[config.mk]
export PLATFORM = asap7
export DESIGN_NAME = bram_stream_reader_flat
export DESIGN_NICKNAME = d
export VERILOG_FILES = /design/src/rtl/bram_stream_reader_if.sv /design/src/rtl/bram_stream_reader.sv /design/src/flat_wrapper.sv
export SDC_FILE = /design/constraint.sdc
export NUM_CORES = 1
export LEC_CHECK = 0
export ABC_AREA = 0
export BUFFER_PORTS_ARGS = -buffer_cell BUFx2_ASAP7_75t_R
export CORE_ASPECT_RATIO = 2
export CORE_MARGIN = 1
export CORE_UTILIZATION = 60
export CORNER = BC
export CTS_BUF_LIST = BUFx8_ASAP7_75t_R
export CTS_CLUSTER_DIAMETER = 20
export DETAILED_ROUTE_END_ITERATION = 10
export HOLD_SLACK_MARGIN = 8.0
export PLACE_DENSITY = 0.9
export RECOVER_POWER = 25
export SLEW_MARGIN = 20
export SYNTH_ARGS = -nofsm -noshare
export SYNTH_HDL_FRONTEND = slang
export SYNTH_SLANG_ARGS = --single-unit
export TNS_END_PERCENT = 100
[constraint.sdc]
# times in ps, capacitances in fF
create_clock -name clk -period 360 [get_ports clk]
set_clock_uncertainty 10 [all_clocks]
set_input_delay 18 -clock clk [delete_from_list [all_inputs] [get_ports clk]]
set_output_delay 18 -clock clk [all_outputs]
set_load 2 [all_outputs]
[src/rtl/bram_stream_reader_if.sv]
// Purpose: valid/ready stream carrying RAM words with an end-of-transfer flag.
// Latency: none, wires only.
// Backpressure: master holds m_data/m_last stable while m_valid=1 and m_ready=0.
interface bram_stream_reader_if #(
    parameter int WIDTH = 8
) ();
    logic [WIDTH-1:0] m_data;
    logic             m_valid;
    logic             m_ready;
    logic             m_last;

    modport master (
        output m_data,
        output m_valid,
        output m_last,
        input  m_ready
    );

    modport slave (
        input  m_data,
        input  m_valid,
        input  m_last,
        output m_ready
    );
endinterface

[src/rtl/bram_stream_reader.sv]
// Purpose: walks a contiguous RAM address range on start and streams the words out with a last flag.
// Latency: start accepted at edge T, raddr=start_addr after T, first beat valid after T+2; 1 word/cycle.
// Backpressure: 2-entry output buffer; reads are issued only when buffer plus in-flight read has room.
module bram_stream_reader #(
    parameter int WIDTH = 8,
    parameter int DEPTH = 256,
    localparam int AW = $clog2(DEPTH)
) (
    input  logic              clk,
    input  logic              areset,
    input  logic              start,
    input  logic [AW-1:0]     start_addr,
    input  logic [AW:0]       length,
    output logic              busy,
    output logic              done,
    output logic [AW-1:0]     raddr,
    input  logic [WIDTH-1:0]  rdata,
    bram_stream_reader_if.master strm
);

    typedef enum logic {
        IDLE = 1'b0,
        RUN  = 1'b1
    } state_t;

    state_t           state_q, state_d;
    logic [AW-1:0]    raddr_q, raddr_d;
    logic [AW:0]      issue_left_q, issue_left_d;
    logic [AW:0]      send_left_q, send_left_d;
    logic             inflight_q, inflight_d;
    logic             inflight_last_q, inflight_last_d;
    logic             done_q, done_d;
    logic [1:0]       occ_q, occ_d;
    logic [WIDTH-1:0] head_dat_q, head_dat_d;
    logic             head_last_q, head_last_d;
    logic [WIDTH-1:0] tail_dat_q, tail_dat_d;
    logic             tail_last_q, tail_last_d;

    logic             pop;
    logic             push;
    logic [1:0]       level;
    logic             issue_ok;
    logic [AW-1:0]    raddr_nxt;

    localparam logic [AW:0] ONE = {{AW{1'b0}}, 1'b1};

    // A RAM word arrives in the cycle after its address was presented with
    // the in-flight flag set; the buffer must have room for it by then, so
    // the issue decision counts the in-flight word as already occupying a slot.
    assign pop       = (occ_q != 2'd0) && strm.m_ready;
    assign push      = inflight_q;
    assign level     = occ_q + {1'b0, inflight_q} - {1'b0, pop};
    assign issue_ok  = (state_q == RUN) && (issue_left_q != '0) && (level < 2'd2);
    assign raddr_nxt = (raddr_q == AW'(DEPTH - 1)) ? '0 : raddr_q + 1'b1;

    // Transfer control: start acceptance, read issue, completion and done pulse.
    always_comb begin
        state_d         = state_q;
        raddr_d         = raddr_q;
        issue_left_d    = issue_left_q;
        send_left_d     = send_left_q;
        inflight_d      = 1'b0;
        inflight_last_d = 1'b0;
        done_d          = 1'b0;

        case (state_q)
            IDLE: begin
                if (start) begin
                    if (length != '0) begin
                        state_d      = RUN;
                        raddr_d      = start_addr;
                        issue_left_d = length;
                        send_left_d  = length;
                    end else begin
                        done_d = 1'b1;
                    end
                end
            end
            RUN: begin
                if (issue_ok) begin
                    inflight_d      = 1'b1;
                    inflight_last_d = (issue_left_q == ONE);
                    issue_left_d    = issue_left_q - ONE;
                    // Only step the address when another read follows, so
                    // raddr rests on the final address of the range.
                    if (issue_left_q > ONE) begin
                        raddr_d = raddr_nxt;
                    end
                end
                if (pop) begin
                    send_left_d = send_left_q - ONE;
                    if (send_left_q == ONE) begin
                        state_d = IDLE;
                        done_d  = 1'b1;
                    end
                end
            end
            default: state_d = IDLE;
        endcase
    end

    // Two-entry output buffer: head drives the stream, tail absorbs one stalled word.
    always_comb begin
        occ_d       = occ_q;
        head_dat_d  = head_dat_q;
        head_last_d = head_last_q;
        tail_dat_d  = tail_dat_q;
        tail_last_d = tail_last_q;

        case (occ_q)
            2'd0: begin
                if (push) begin
                    head_dat_d  = rdata;
                    head_last_d = inflight_last_q;
                    occ_d       = 2'd1;
                end
            end
            2'd1: begin
                if (push && pop) begin
                    head_dat_d  = rdata;
                    head_last_d = inflight_last_q;
                end else if (push) begin
                    tail_dat_d  = rdata;
                    tail_last_d = inflight_last_q;
                    occ_d       = 2'd2;
                end else if (pop) begin
                    occ_d = 2'd0;
                end
            end
            default: begin
                if (pop) begin
                    head_dat_d  = tail_dat_q;
                    head_last_d = tail_last_q;
                    if (push) begin
                        tail_dat_d  = rdata;
                        tail_last_d = inflight_last_q;
                    end else begin
                        occ_d = 2'd1;
                    end
                end
            end
        endcase
    end

    // State registers; reset drops any read still in flight.
    always_ff @(posedge clk or posedge areset) begin
        if (areset) begin
            state_q         <= IDLE;
            raddr_q         <= '0;
            issue_left_q    <= '0;
            send_left_q     <= '0;
            inflight_q      <= 1'b0;
            inflight_last_q <= 1'b0;
            done_q          <= 1'b0;
            occ_q           <= 2'd0;
            head_dat_q      <= '0;
            head_last_q     <= 1'b0;
            tail_dat_q      <= '0;
            tail_last_q     <= 1'b0;
        end else begin
            state_q         <= state_d;
            raddr_q         <= raddr_d;
            issue_left_q    <= issue_left_d;
            send_left_q     <= send_left_d;
            inflight_q      <= inflight_d;
            inflight_last_q <= inflight_last_d;
            done_q          <= done_d;
            occ_q           <= occ_d;
            head_dat_q      <= head_dat_d;
            head_last_q     <= head_last_d;
            tail_dat_q      <= tail_dat_d;
            tail_last_q     <= tail_last_d;
        end
    end

    assign busy         = (state_q == RUN);
    assign done         = done_q;
    assign raddr        = raddr_q;
    assign strm.m_valid = (occ_q != 2'd0);
    assign strm.m_data  = head_dat_q;
    assign strm.m_last  = head_last_q && (occ_q != 2'd0);

endmodule
[src/flat_wrapper.sv]
// flat-port wrapper written by rule: the top's interface ports become plain ports
module bram_stream_reader_flat 
#(
    parameter int WIDTH = 8,
    parameter int DEPTH = 256,
    localparam int AW = $clog2(DEPTH)
)
  (clk, areset, start, start_addr, length, busy, done, raddr, rdata, strm_m_data, strm_m_valid, strm_m_last, strm_m_ready);
  bram_stream_reader_if #(.WIDTH(WIDTH)) strm_i ();
  input  logic clk;
  input  logic areset;
  input  logic start;
  input  logic [AW-1:0] start_addr;
  input  logic [AW:0] length;
  output logic busy;
  output logic done;
  output logic [AW-1:0] raddr;
  input  logic [WIDTH-1:0] rdata;
  output wire logic [$bits(strm_i.m_data)-1:0] strm_m_data;
  output wire logic [$bits(strm_i.m_valid)-1:0] strm_m_valid;
  output wire logic [$bits(strm_i.m_last)-1:0] strm_m_last;
  input wire logic [$bits(strm_i.m_ready)-1:0] strm_m_ready;
  assign strm_m_data = strm_i.m_data;
  assign strm_m_valid = strm_i.m_valid;
  assign strm_m_last = strm_i.m_last;
  assign strm_i.m_ready = strm_m_ready;
  bram_stream_reader #(.WIDTH(WIDTH), .DEPTH(DEPTH)) u_core (.clk(clk), .areset(areset), .start(start), .start_addr(start_addr), .length(length), .busy(busy), .done(done), .raddr(raddr), .rdata(rdata), .strm(strm_i));
endmodule
# == Word level (Yosys, flattened, before mapping) ==
# Cells that the tools add are included.
# word_totals
output_inout_bits,20
elab_cells,101
in_bits,29
ff_bits,50
# classes
add_sub_neg,5
reduce_logical,17
n_mux,49
n_bitwise,2
n_lt_le_gt_ge,2
eq_ne,14
# op_table
op,n
8-bit two-way mux,11
8-bit one-hot mux with 2 select lines,3
9-bit two-way mux,4
9-bit one-hot mux with 2 select lines,2
9-bit by 1-bit == test with 1-bit output (second input constant),2
1-bit two-way mux,18
9-bit nonzero test,2
9-bit by 1-bit subtractor with 9-bit output (second input constant),2
2-bit two-way mux,6
3-bit AND reduction,4
2-bit != test (second input constant),5
9-bit by 1-bit greater-than comparator with 1-bit output (second input constant),1
8-bit by 1-bit adder with 8-bit output (second input constant),1
8-bit == test (second input constant),1
1-bit one-hot mux with 2 select lines,4
2-bit by 1-bit != test with 1-bit output (second input constant),3
1-bit logical AND,5
5-bit AND reduction,1
2-bit one-hot mux with 2 select lines,1
4-bit AND reduction,1
2-bit nonzero test,2
3-bit by 1-bit != test with 1-bit output (second input constant),1
3-bit != test (second input constant),1
3-bit nonzero test,1
other kinds (6),7

# == Depth between registers and ports, before layout ==
# Gate-level depths: netlist of run 1.
# logic_depth
ltp_word,7
ltp_mapped,9
mapped_depth_nobuf,6

# == Worst setup path before layout of run 1 ==
# Ideal clock, no wire load.
# synth_path
path_type,register -> register
start,register u_core.occ_q[1]
end,register u_core.tail_dat_q[0]
required_time_ps,335.4
path_buffers,4
period_less_slack_ps,206.2
setup_time_ps,14.6
t_arrival_ps,181.5
path_slack_ps,153.8
stages_incl_launch_ff,10
path_cell_list,DFFASRHQNx1 > BUFx6f > INVx1 > BUFx3 > NAND2x1 > AO21x1 > BUFx2 > BUFx3 > NAND2x1 > OA21x2
# synth_via
elab_chain_cells,5
word_cells_on_any_way,10
cone_classes,eq/ne (2); mux (1); bitwise (1); reduce/logical (6)
# synth_lines
element,line,text
"start, declared",bram_stream_reader.sv:33,"logic [1:0] occ_q, occ_d;"
"start signal, assigned",bram_stream_reader.sv:155,occ_q <= 2'd0;
"start signal, assigned",bram_stream_reader.sv:168,occ_q <= occ_d;
2-bit nonzero test,bram_stream_reader.sv:50,assign pop = (occ_q != 2'd0) && strm.m_ready;
1-bit logical AND,bram_stream_reader.sv:50,
1-bit logical AND,bram_stream_reader.sv:119,if (push && pop) begin
2-bit != test (no source line),--,
3-bit AND reduction (no source line),--,
"end signal, assigned",bram_stream_reader.sv:171,tail_dat_q <= tail_dat_d;
"end, declared",bram_stream_reader.sv:36,"logic [WIDTH-1:0] tail_dat_q, tail_dat_d;"
# Several ways; a longest one is shown, not always the timed one.
# A chain may end at the register's enable or synchronous reset.

# == Worst setup path in the final report of run 1 ==
# layout_path
start,register u_core.occ_q[1]
end,register u_core.tail_dat_q[5]
# Same word-level chain as after synthesis.

==> out/results.ini, run 1 <==
[clock_network]
postCtsSetupBuffers=0
cts_max_level=2
cts-root-buf=BUFx8
cts_made_buffers=5
cts.sinks=50
cts_resized=0
clk_pin_slew_ps=15
ctsHoldBuffers=42
ctsLongestPathBuffers=2
clk_latency_ps=37
cts_tree=done

[placed_design]
numPortBuffers=48
gp_congestion=0.5746
pre_cts_ws_ps=114.6
dp_hpwl_um=732.8
dp_cells=493

[drt]
wl_um=968
ant_nets=0
drc=0
route.m4.wl_um=93
dr_wl_m3_um=572
vias=3547
vias_per_cell=6.532
first_pass_iters=4
wl_per_cell_um=1.783
drt_iter0_markers=138
wl_m2_um=274

[run_status]
status=completed

[final_layout]
syn_to_final_growth_pct=25.38
nets=483
final_cell_mix=BUFx2, DFFASRHQNx1, TIEHIx1, INVx1, OA21x2
drive_above_1_share=0.3538
fillers=311
final_core_util=0.7717
antennaDiodeCount=0
multi_input_area_um2=21.20
regArea_um2=18.95
final_common_cell=BUFx2
finalNonFillerCells=543

[global_routing]
grt_pass1_vias=3364
gr-total-overflow=0
grt_first_pass_wirelength_mm=1.548
track_usage=0.1069
grt_max_degree=28

[critical_path]
cp.arrival_ps=266
critPathKind=flop to flop
worst_ep_required_time_ps=373
cp_max_fo=18
crit_path_start_kind=flop
worstSetupEndpointType=flop

[power_and_ir_drop]
powerDensity_nw_per_um2=23290
power_leakage_nw=27.07
vdd.ir_drop.worst_mv=4.871

[synth]
synthCells=321
synth_seq_cells=50
ys_seq_area_frac=0.4325
yosysUniqueCellTypes=33
avgSynthCellArea_um2=0.1365
syn_area_um2=43.83
ys.warnings.count=1

[floorplan]
core_um2=71.21
row_count=44
initial_utilization=0.6155
die-area_um2=113.3
ios=49
die_y_um=14.09
die_x_um=8.043

[timing]
setup_viol=0
hold_slack_ps=9.213
setup_tns_ps=0
slew_violations=0
max_slew_margin=0.5370
rsz0062_at_grt=no
fin_crit_ps=252.6
period_share=0.7015
tightest_slew_ps=148.2
setup_slack_ps=107.4
hold_viol_final=0
fmax_mhz=3960

[min_path]
hold_class=input pin to flop

[job]
drv_cap=0

layer usage:
layer | vias to the layer above | part of all wire | track usage
M7 | - | 0 | 0
M6 | 0 | 0 | 0
M5 | 0 | 0.028 | 0.03121
M4 | 29 | 0.096 | 0.02664
M3 | 257 | 0.59 | 0.2662
M2 | 1939 | 0.28 | 0.1891
M1 | 1322 | - | -
worst max-delay path, stage by stage (launching register included):
cell,delay (ps)
DFFASRHQNx1,69
INVx1,30
OR3x1,29
AO21x1,55
NAND2x1,20
OA21x2,18
state kept, by name (all words and copies together), names as in the netlist, 2 cells and up:
signal,cells
u_core.strm.m_data,8
u_core.tail_dat_q,8
u_core.occ_q,2
u_core.raddr,8
u_core.send_left_q,9
u_core.issue_left_q,9
final cells by class:
type,instances,area share
flip-flops and latches,50,0.3449
repair buffers,94,0.1255
inverters,44,0.03555
tie cells,50,0.03980
multi-input cells,209,0.3858
clock buffers,6,0.01910
clock inverters,2,0.002653
well taps,88,0.04670
synth_stat cells:
library cell	instances	share of area
AND2x2	12	0.024
AND2x4	1	0.0033
AND3x1	10	0.020
AND4x1	10	0.023
AND5x1	3	0.0080
AO21x1	26	0.052
AO221x1	3	0.010
AO222x2	1	0.0040
AO22x1	2	0.0060
AO32x1	9	0.024
AOI211x1	1	0.0040
AOI21x1	5	0.013
AOI221x1	1	0.0047
BUFx2	7	0.012
BUFx3	5	0.010
BUFx6f	5	0.017
DFFASRHQNx1	50	0.43
INVx1	42	0.042
INVx2	2	0.0027
NAND2x1	26	0.052
NAND3x1	5	0.018
NOR2x1	27	0.054
OA211x2	5	0.013
OA21x2	29	0.068
OA222x2	1	0.0040
OA22x2	2	0.0067
OA31x2	1	0.0050
OAI21x1	3	0.0080
OAI22x1	4	0.013
OR2x2	5	0.010
OR3x1	12	0.024
OR4x1	5	0.012
TIEHIx1	1	0.0010
power by group:
| part | leakage [nW] | switching [mW] | total [mW] | internal (mW) |
|---|---|---|---|---|
| clock network | 1.01 | 0.0701 | 0.149 | 0.0784 |
| logic | 20.2 | 0.332 | 0.662 | 0.330 |
| registers | 5.91 | 0.120 | 0.470 | 0.350 |
cells by family after synthesis:
group	Yosys count	share of synthesized area
AND/OR/NAND/NOR	116	0.2482
other	1	0.0009980
buffers and inverters	61	0.08283
flip-flops	50	0.4325
AO/OA/AOI/OAI	93	0.2355
worst paths after layout:
| kind | end | slack, ps | cells after the start | start |
|---|---|---|---|---|
| setup / recovery | u_core.tail_dat_q[5] | 107 | 5 | u_core.occ_q[1] |
| hold / removal | u_core.raddr[3] | 9 | 4 | start_addr[3] |
| hold reg to reg | u_core.send_left_q[7] | 29 | 1 | u_core.send_left_q[7] |
| max in group asynchronous | u_core.issue_left_q[0] | 234 | 4 | areset |
| min in group asynchronous | u_core.strm.m_data[0] | 16 | 3 | areset |
| setup reg to reg | u_core.tail_dat_q[5] | 107 | 5 | u_core.occ_q[1] |
through the flow:
step,cell area (um^2),power [mW]
after floorplan,45.97,1.047
after global placement,50.71,1.100
after detailed placement,50.71,1.115
after CTS,54.97,1.272
after global routing,54.95,1.317
final,54.95,1.280
Power figures use the tool's default switching activity.
==> run 2: changes to the inputs <==
--- a/config.mk
+++ b/config.mk
@@ -9,13 +9,13 @@
 export BUFFER_PORTS_ARGS = -buffer_cell BUFx2_ASAP7_75t_R
 export CORE_ASPECT_RATIO = 2
 export CORE_MARGIN = 1
-export CORE_UTILIZATION = 60
+export CORE_UTILIZATION = 59
 export CORNER = BC
 export CTS_BUF_LIST = BUFx8_ASAP7_75t_R
 export CTS_CLUSTER_DIAMETER = 20
 export DETAILED_ROUTE_END_ITERATION = 10
 export HOLD_SLACK_MARGIN = 8.0
-export PLACE_DENSITY = 0.9
+export PLACE_DENSITY = 0.89
 export RECOVER_POWER = 25
 export SLEW_MARGIN = 20
 export SYNTH_ARGS = -nofsm -noshare
==> constraint.sdc (replaced) <==
# times in ps, capacitances in fF
create_clock -name clk -period 245 [get_ports clk]
set_clock_uncertainty 10 [all_clocks]
set_input_delay 12.25 -clock clk [delete_from_list [all_inputs] [get_ports clk]]
set_output_delay 12.25 -clock clk [all_outputs]
set_load 2 [all_outputs]
==> run 2 against run 1 <==
Core utilization is 2.4 points higher. First-iteration DRC count shrank 49%. Sequential power grew 45%.
==> out/results.ini, run 2 (synthesized netlist as in run 1, its figures left out) <==
[critical_path]
crit_chain=OA21x2 > AO221x1 > AO32x1 > NOR2x1 > AO221x1 > BUFx2  ; was INVx1 > OR3x1 > AO21x1 > NAND2x1 > OA21x2
worstSetupEndpointType=flop  ; unchanged
crit_slowest_cell=DFFASRHQNx1  ; unchanged
cp.arrival_ps=254  ; was 266 ps
crit_start=u_core.occ_q[0]  ; was u_core.occ_q[1]
slowest_delay_ps=59  ; was 69 ps
worst_ep_required_time_ps=260  ; was 373 ps
cp_max_fo=8  ; was 18
crit_top_cell=AO221x1
critPathKind=flop to flop  ; unchanged
r2r_start=u_core.occ_q[0]  ; was u_core.occ_q[1]
crit_path_start_kind=flop  ; unchanged

[clock_network]
cts_made_buffers=5  ; unchanged
cts_tree=done  ; unchanged
clk_latency_ps=38  ; was 37 ps
ctsHoldBuffers=65  ; was 42
cts_resized=0  ; unchanged
ctsLongestPathBuffers=2  ; unchanged
cts-root-buf=BUFx8  ; unchanged
clk_pin_slew_ps=15  ; about the same
cts_max_level=2  ; unchanged
postCtsSetupBuffers=0  ; unchanged
cts.sinks=50  ; unchanged

[floorplan]
die_y_um=14.19  ; was 14.09 um
initial_utilization=0.6100  ; was 0.6155
die-area_um2=114.8  ; was 113.3 um^2
row_count=44  ; unchanged
ios=49  ; unchanged
core_um2=71.85  ; was 71.21 um^2
die_x_um=8.094  ; was 8.043 um

[drt]
wl_per_cell_um=1.841  ; was 1.783 um
vias=3715  ; was 3547
drt_iter0_markers=71  ; was 138
wl_mm=1.057  ; was 968 um
first_pass_iters=4  ; unchanged
ant_nets=0  ; unchanged
drc=0  ; unchanged
vias_per_cell=6.472  ; was 6.532

[run_status]
status=completed  ; unchanged

[timing]
setup_tns_ps=0  ; unchanged
period_share=0.9728  ; was 0.7015
hold_viol_final=0  ; unchanged
slew_violations=0  ; unchanged
setup_viol=0  ; unchanged
rsz0062_at_grt=no  ; unchanged
hold_slack_ps=8.488  ; was 9.213 ps
fmax_mhz=4196  ; was 3960 MHz
fin_crit_ps=238.3  ; was 252.6 ps
max_slew_margin=0.4778  ; was 0.5370
tightest_slew_ps=167.1  ; was 148.2 ps

[final_layout]
nets=514  ; was 483
final_common_cell=BUFx2  ; unchanged
stdcell_area_um2=57.15  ; was 54.95 um^2
drive_above_1_share=0.3909  ; was 0.3538
fillers=319  ; was 311
regArea_um2=18.95  ; unchanged
final_cell_mix=BUFx2, DFFASRHQNx1, TIEHIx1, INVx1, OA21x2  ; unchanged
multi_input_area_um2=21.20  ; unchanged
syn_to_final_growth_pct=30.41  ; was 25.38%
top_regs=u_core.issue_left_q x9, u_core.send_left_q x9  ; unchanged
antennaDiodeCount=0  ; unchanged

[power_and_ir_drop]
vdd.ir_drop.worst_mv=9.144  ; was 4.871 mV
power_leakage_nw=28.83  ; was 27.07 nW
powerDensity_nw_per_um2=33710  ; was 23290 nW/um^2

[placed_design]
gp_congestion=0.5606  ; was 0.5746
placed_area_um2=51.32  ; was 50.71 um^2
numPortBuffers=48  ; unchanged
dp_hpwl_um=687.2  ; was 732.8 um

[min_path]
hold_class=input pin to flop  ; unchanged
min_from=length[2]  ; was start_addr[3]

[job]
drv_cap=0  ; unchanged

[global_routing]
grt_pass1_vias=3642  ; was 3364
track_usage=0.1161  ; was 0.1069
grt_max_degree=51  ; was 28
grt_first_pass_wirelength_mm=1.684  ; was 1.548 mm
gr-total-overflow=0  ; unchanged

run 2: cell count changes in the layout (fill, tap and decap cells not counted):
cell / previous run / this run
BUFx2: 91 / 115
BUFx3: 3 / 10
BUFx8: 6 / 5
INVx1: 42 / 44
INVx3: 2 / 1
run 2: metrics by stage:
stage               utilization  setup slack, ps  instances  total power, mW
global route             0.7955            4.229        574            1.978
detailed placement       0.7143            14.23        500            1.644
finish                   0.7955            6.657        574            1.926
global placement         0.7143            18.13        500            1.626
CTS                      0.7946            13.39        573            1.901
floorplan                     -            38.84        370            1.538
run 2: final cells by class:
cell class,instances,area share
Clock inverter,3,0.002806
Timing Repair Buffer,125,0.1620
Tap cell,88,0.04490
Multi-Input combinational cell,209,0.3709
Inverter,44,0.03418
Sequential cell,50,0.3316
Tie cell,50,0.03827
Clock buffer,5,0.01531
run 2: layer usage:
layer	track usage	vias to the layer above	wire [um]
M1	-	1384	-
M5	0.05332	0	58
M6	0	0	0
M2	0.1983	2002	285
M7	0	-	0
M4	0.03210	53	106
M3	0.2769	276	606
run 2: final timing paths:
check                      cells past startpoint                     end  slack, ps
max in group asynchronous                      4  u_core.issue_left_q[1]        167
setup reg to reg                               6         u_core.raddr[3]          7
min in group asynchronous                      4   u_core.strm.m_data[3]         22
hold reg to reg                                1   u_core.send_left_q[7]         30
hold / removal                                 4   u_core.send_left_q[2]          8
setup / recovery                               6         u_core.raddr[3]          7
run 2: critical path: cells and delay by family (launching register included):
family | cells | cell delay [ps]
buf+inv | 1 | 14
simple gates | 1 | 13
compound gates | 4 | 126
flops | 1 | 59
run 2: power breakdown:
group	switching (mW)	internal [mW]
Sequential	0.167	0.515
Clock	0.103	0.0969
Combinational	0.514	0.531
==> run 3: changes to the inputs <==
--- a/config.mk
+++ b/config.mk
@@ -15,6 +15,7 @@
 export CTS_CLUSTER_DIAMETER = 20
 export DETAILED_ROUTE_END_ITERATION = 10
 export HOLD_SLACK_MARGIN = 8.0
+export MAX_ROUTING_LAYER = M5
 export PLACE_DENSITY = 0.89
 export RECOVER_POWER = 25
 export SLEW_MARGIN = 20
==> run 3 against run 2 <==
Combinational power about the same. Register-to-register slack about the same. Setup slack got worse by 0.77 ps. Count of clock-buffer cells in the layout increased by 1. Clock power increased by 7%. Worst hold slack improved by 1.8 ps. Wire length decreased by 3.8%. Largest power group unchanged.
==> out/results.ini, run 3 (synthesized netlist as in run 1, its figures left out) <==
[run_status]
status=completed  ; unchanged

[timing]
slew_violations=0  ; unchanged
setup_tns_ps=0  ; unchanged
fmax_mhz=4182  ; was 4196 MHz
period_share=0.9760  ; was 0.9728
setup_viol=0  ; unchanged
setup_slack_ps=5.885  ; was 6.657 ps
max_slew_margin=0.4850  ; was 0.4778
hold_viol_final=0  ; unchanged
fin_crit_ps=239.1  ; was 238.3 ps
rsz0062_at_grt=no  ; unchanged
tightest_slew_ps=164.8  ; was 167.1 ps

[clock_network]
cts_max_level=2  ; unchanged
ctsHoldBuffers=67  ; was 65
cts_made_buffers=5  ; unchanged
cts.sinks=50  ; unchanged
cts_resized=0  ; unchanged
cts_tree=done  ; unchanged
clk_pin_slew_ps=14  ; was 15 ps
clk_latency_ps=38  ; about the same
postCtsSetupBuffers=0  ; unchanged
ctsLongestPathBuffers=2  ; unchanged
cts-root-buf=BUFx8  ; unchanged

[drt]
vias_per_cell=6.509  ; was 6.472
drt_iter0_markers=73  ; was 71
drc=0  ; unchanged
route.m4.wl_um=100  ; was 106 um
first_pass_iters=4  ; unchanged
wl_m2_um=289  ; was 285 um
ant_nets=0  ; unchanged
dr_wl_m3_um=599  ; was 606 um
vias=3749  ; was 3715
wl_per_cell_um=1.766  ; was 1.841 um
wl_mm=1.017  ; was 1.057 mm

[floorplan]
core_um2=71.85  ; unchanged
initial_utilization=0.6100  ; unchanged
die_y_um=14.19  ; unchanged
die_x_um=8.094  ; unchanged
ios=49  ; unchanged
die-area_um2=114.8  ; unchanged
row_count=44  ; unchanged

[final_layout]
final_cell_mix=BUFx2, DFFASRHQNx1, TIEHIx1, INVx1, OA21x2  ; unchanged
top_regs=u_core.issue_left_q x9, u_core.send_left_q x9  ; unchanged
stdcell_area_um2=57.42  ; was 57.15 um^2
fillers=318  ; was 319
nets=516  ; was 514
final_common_cell=BUFx2  ; unchanged
syn_to_final_growth_pct=31.01  ; was 30.41%
drive_above_1_share=0.3955  ; was 0.3909
antennaDiodeCount=0  ; unchanged

[critical_path]
crit_path_start_kind=flop  ; unchanged
cp_max_fo=10  ; was 8
cp.arrival_ps=255  ; was 254 ps
worst_ep_required_time_ps=261  ; was 260 ps
worstSetupEndpointType=flop  ; unchanged
critPathKind=flop to flop  ; unchanged

[power_and_ir_drop]
power_leakage_nw=29.05  ; was 28.83 nW
vdd.ir_drop.worst_mv=7.059  ; was 9.144 mV
power_mw=1.942  ; was 1.926 mW
powerDensity_nw_per_um2=33820  ; was 33710 nW/um^2

[global_routing]
track_usage=0.1439  ; was 0.1161
gr-total-overflow=0  ; unchanged
grt_max_degree=51  ; unchanged
grt_pass1_vias=3512  ; was 3642
grt_first_pass_wirelength_mm=1.618  ; was 1.684 mm

[job]
drv_cap=0  ; unchanged

[placed_design]
dp_hpwl_um=684.9  ; was 687.2 um
numPortBuffers=48  ; unchanged
placed_area_um2=51.32  ; unchanged
gp_congestion=0.6326  ; was 0.5606
pre_cts_ws_ps=14.75  ; was 14.23 ps

[min_path]
hold_class=input pin to flop  ; unchanged

run 3: worst max-delay path, cell delays in order, from the launching register on:
cell and delay [ps]:
DFFASRHQNx1 59, OA21x2 25, AO221x1 36, AO32x1 50, OAI21x1 12, AO32x1 20
BUFx2 14
run 3: worst paths after layout:
kind | from | end | slack [ps] | depth (start not counted)
worst max-delay path | u_core.occ_q[0] | u_core.issue_left_q[8] | 6 | 6
min in group asynchronous | areset | u_core.send_left_q[3] | 33 | 5
worst min-delay path | length[7] | u_core.issue_left_q[7] | 10 | 4
worst max register to register | u_core.occ_q[0] | u_core.issue_left_q[8] | 6 | 6
max in group asynchronous | areset | u_core.issue_left_q[2] | 155 | 5
worst min register to register | u_core.send_left_q[7] | u_core.send_left_q[7] | 29 | 1
run 3: cell type report:
cell class / count / area, um^2 / area share
Clock buffer: 6 / 1.050 / 0.01828
Clock inverter: 2 / 0.1021 / 0.001778
Tap cell: 88 / 2.566 / 0.04469
Multi-Input combinational cell: 209 / 21.20 / 0.3692
Tie cell: 50 / 2.187 / 0.03809
Sequential cell: 50 / 18.95 / 0.3301
Inverter: 44 / 1.954 / 0.03403
Timing Repair Buffer: 127 / 9.404 / 0.1638
run 3: report_power, final:
part           leakage (nW)  switching [mW]  total [mW]  internal (mW)
registers              5.91           0.167       0.681          0.515
logic                  22.2           0.513        1.05          0.533
clock network         0.962           0.101       0.215          0.113
run 3: layer usage:
layer | vias up | track usage | share of wire
M7 | - | - | 0
M3 | 324 | 0.2722 | 0.59
M4 | 24 | 0.02425 | 0.098
M2 | 2013 | 0.1996 | 0.28
M1 | 1388 | - | -
M6 | 0 | - | 0
M5 | 0 | 0.03207 | 0.027
run 3: per-stage QoR:
step / hold WS (ps) / std cells / util
after CTS: 9.338 / 575 / 0.7983
after global placement: 19.73 / 500 / 0.7143
after detailed placement: 19.90 / 500 / 0.7143
after global routing: 9.425 / 576 / 0.7991
final: 10.28 / 576 / 0.7991
after floorplan: 4.369 / 370 / -
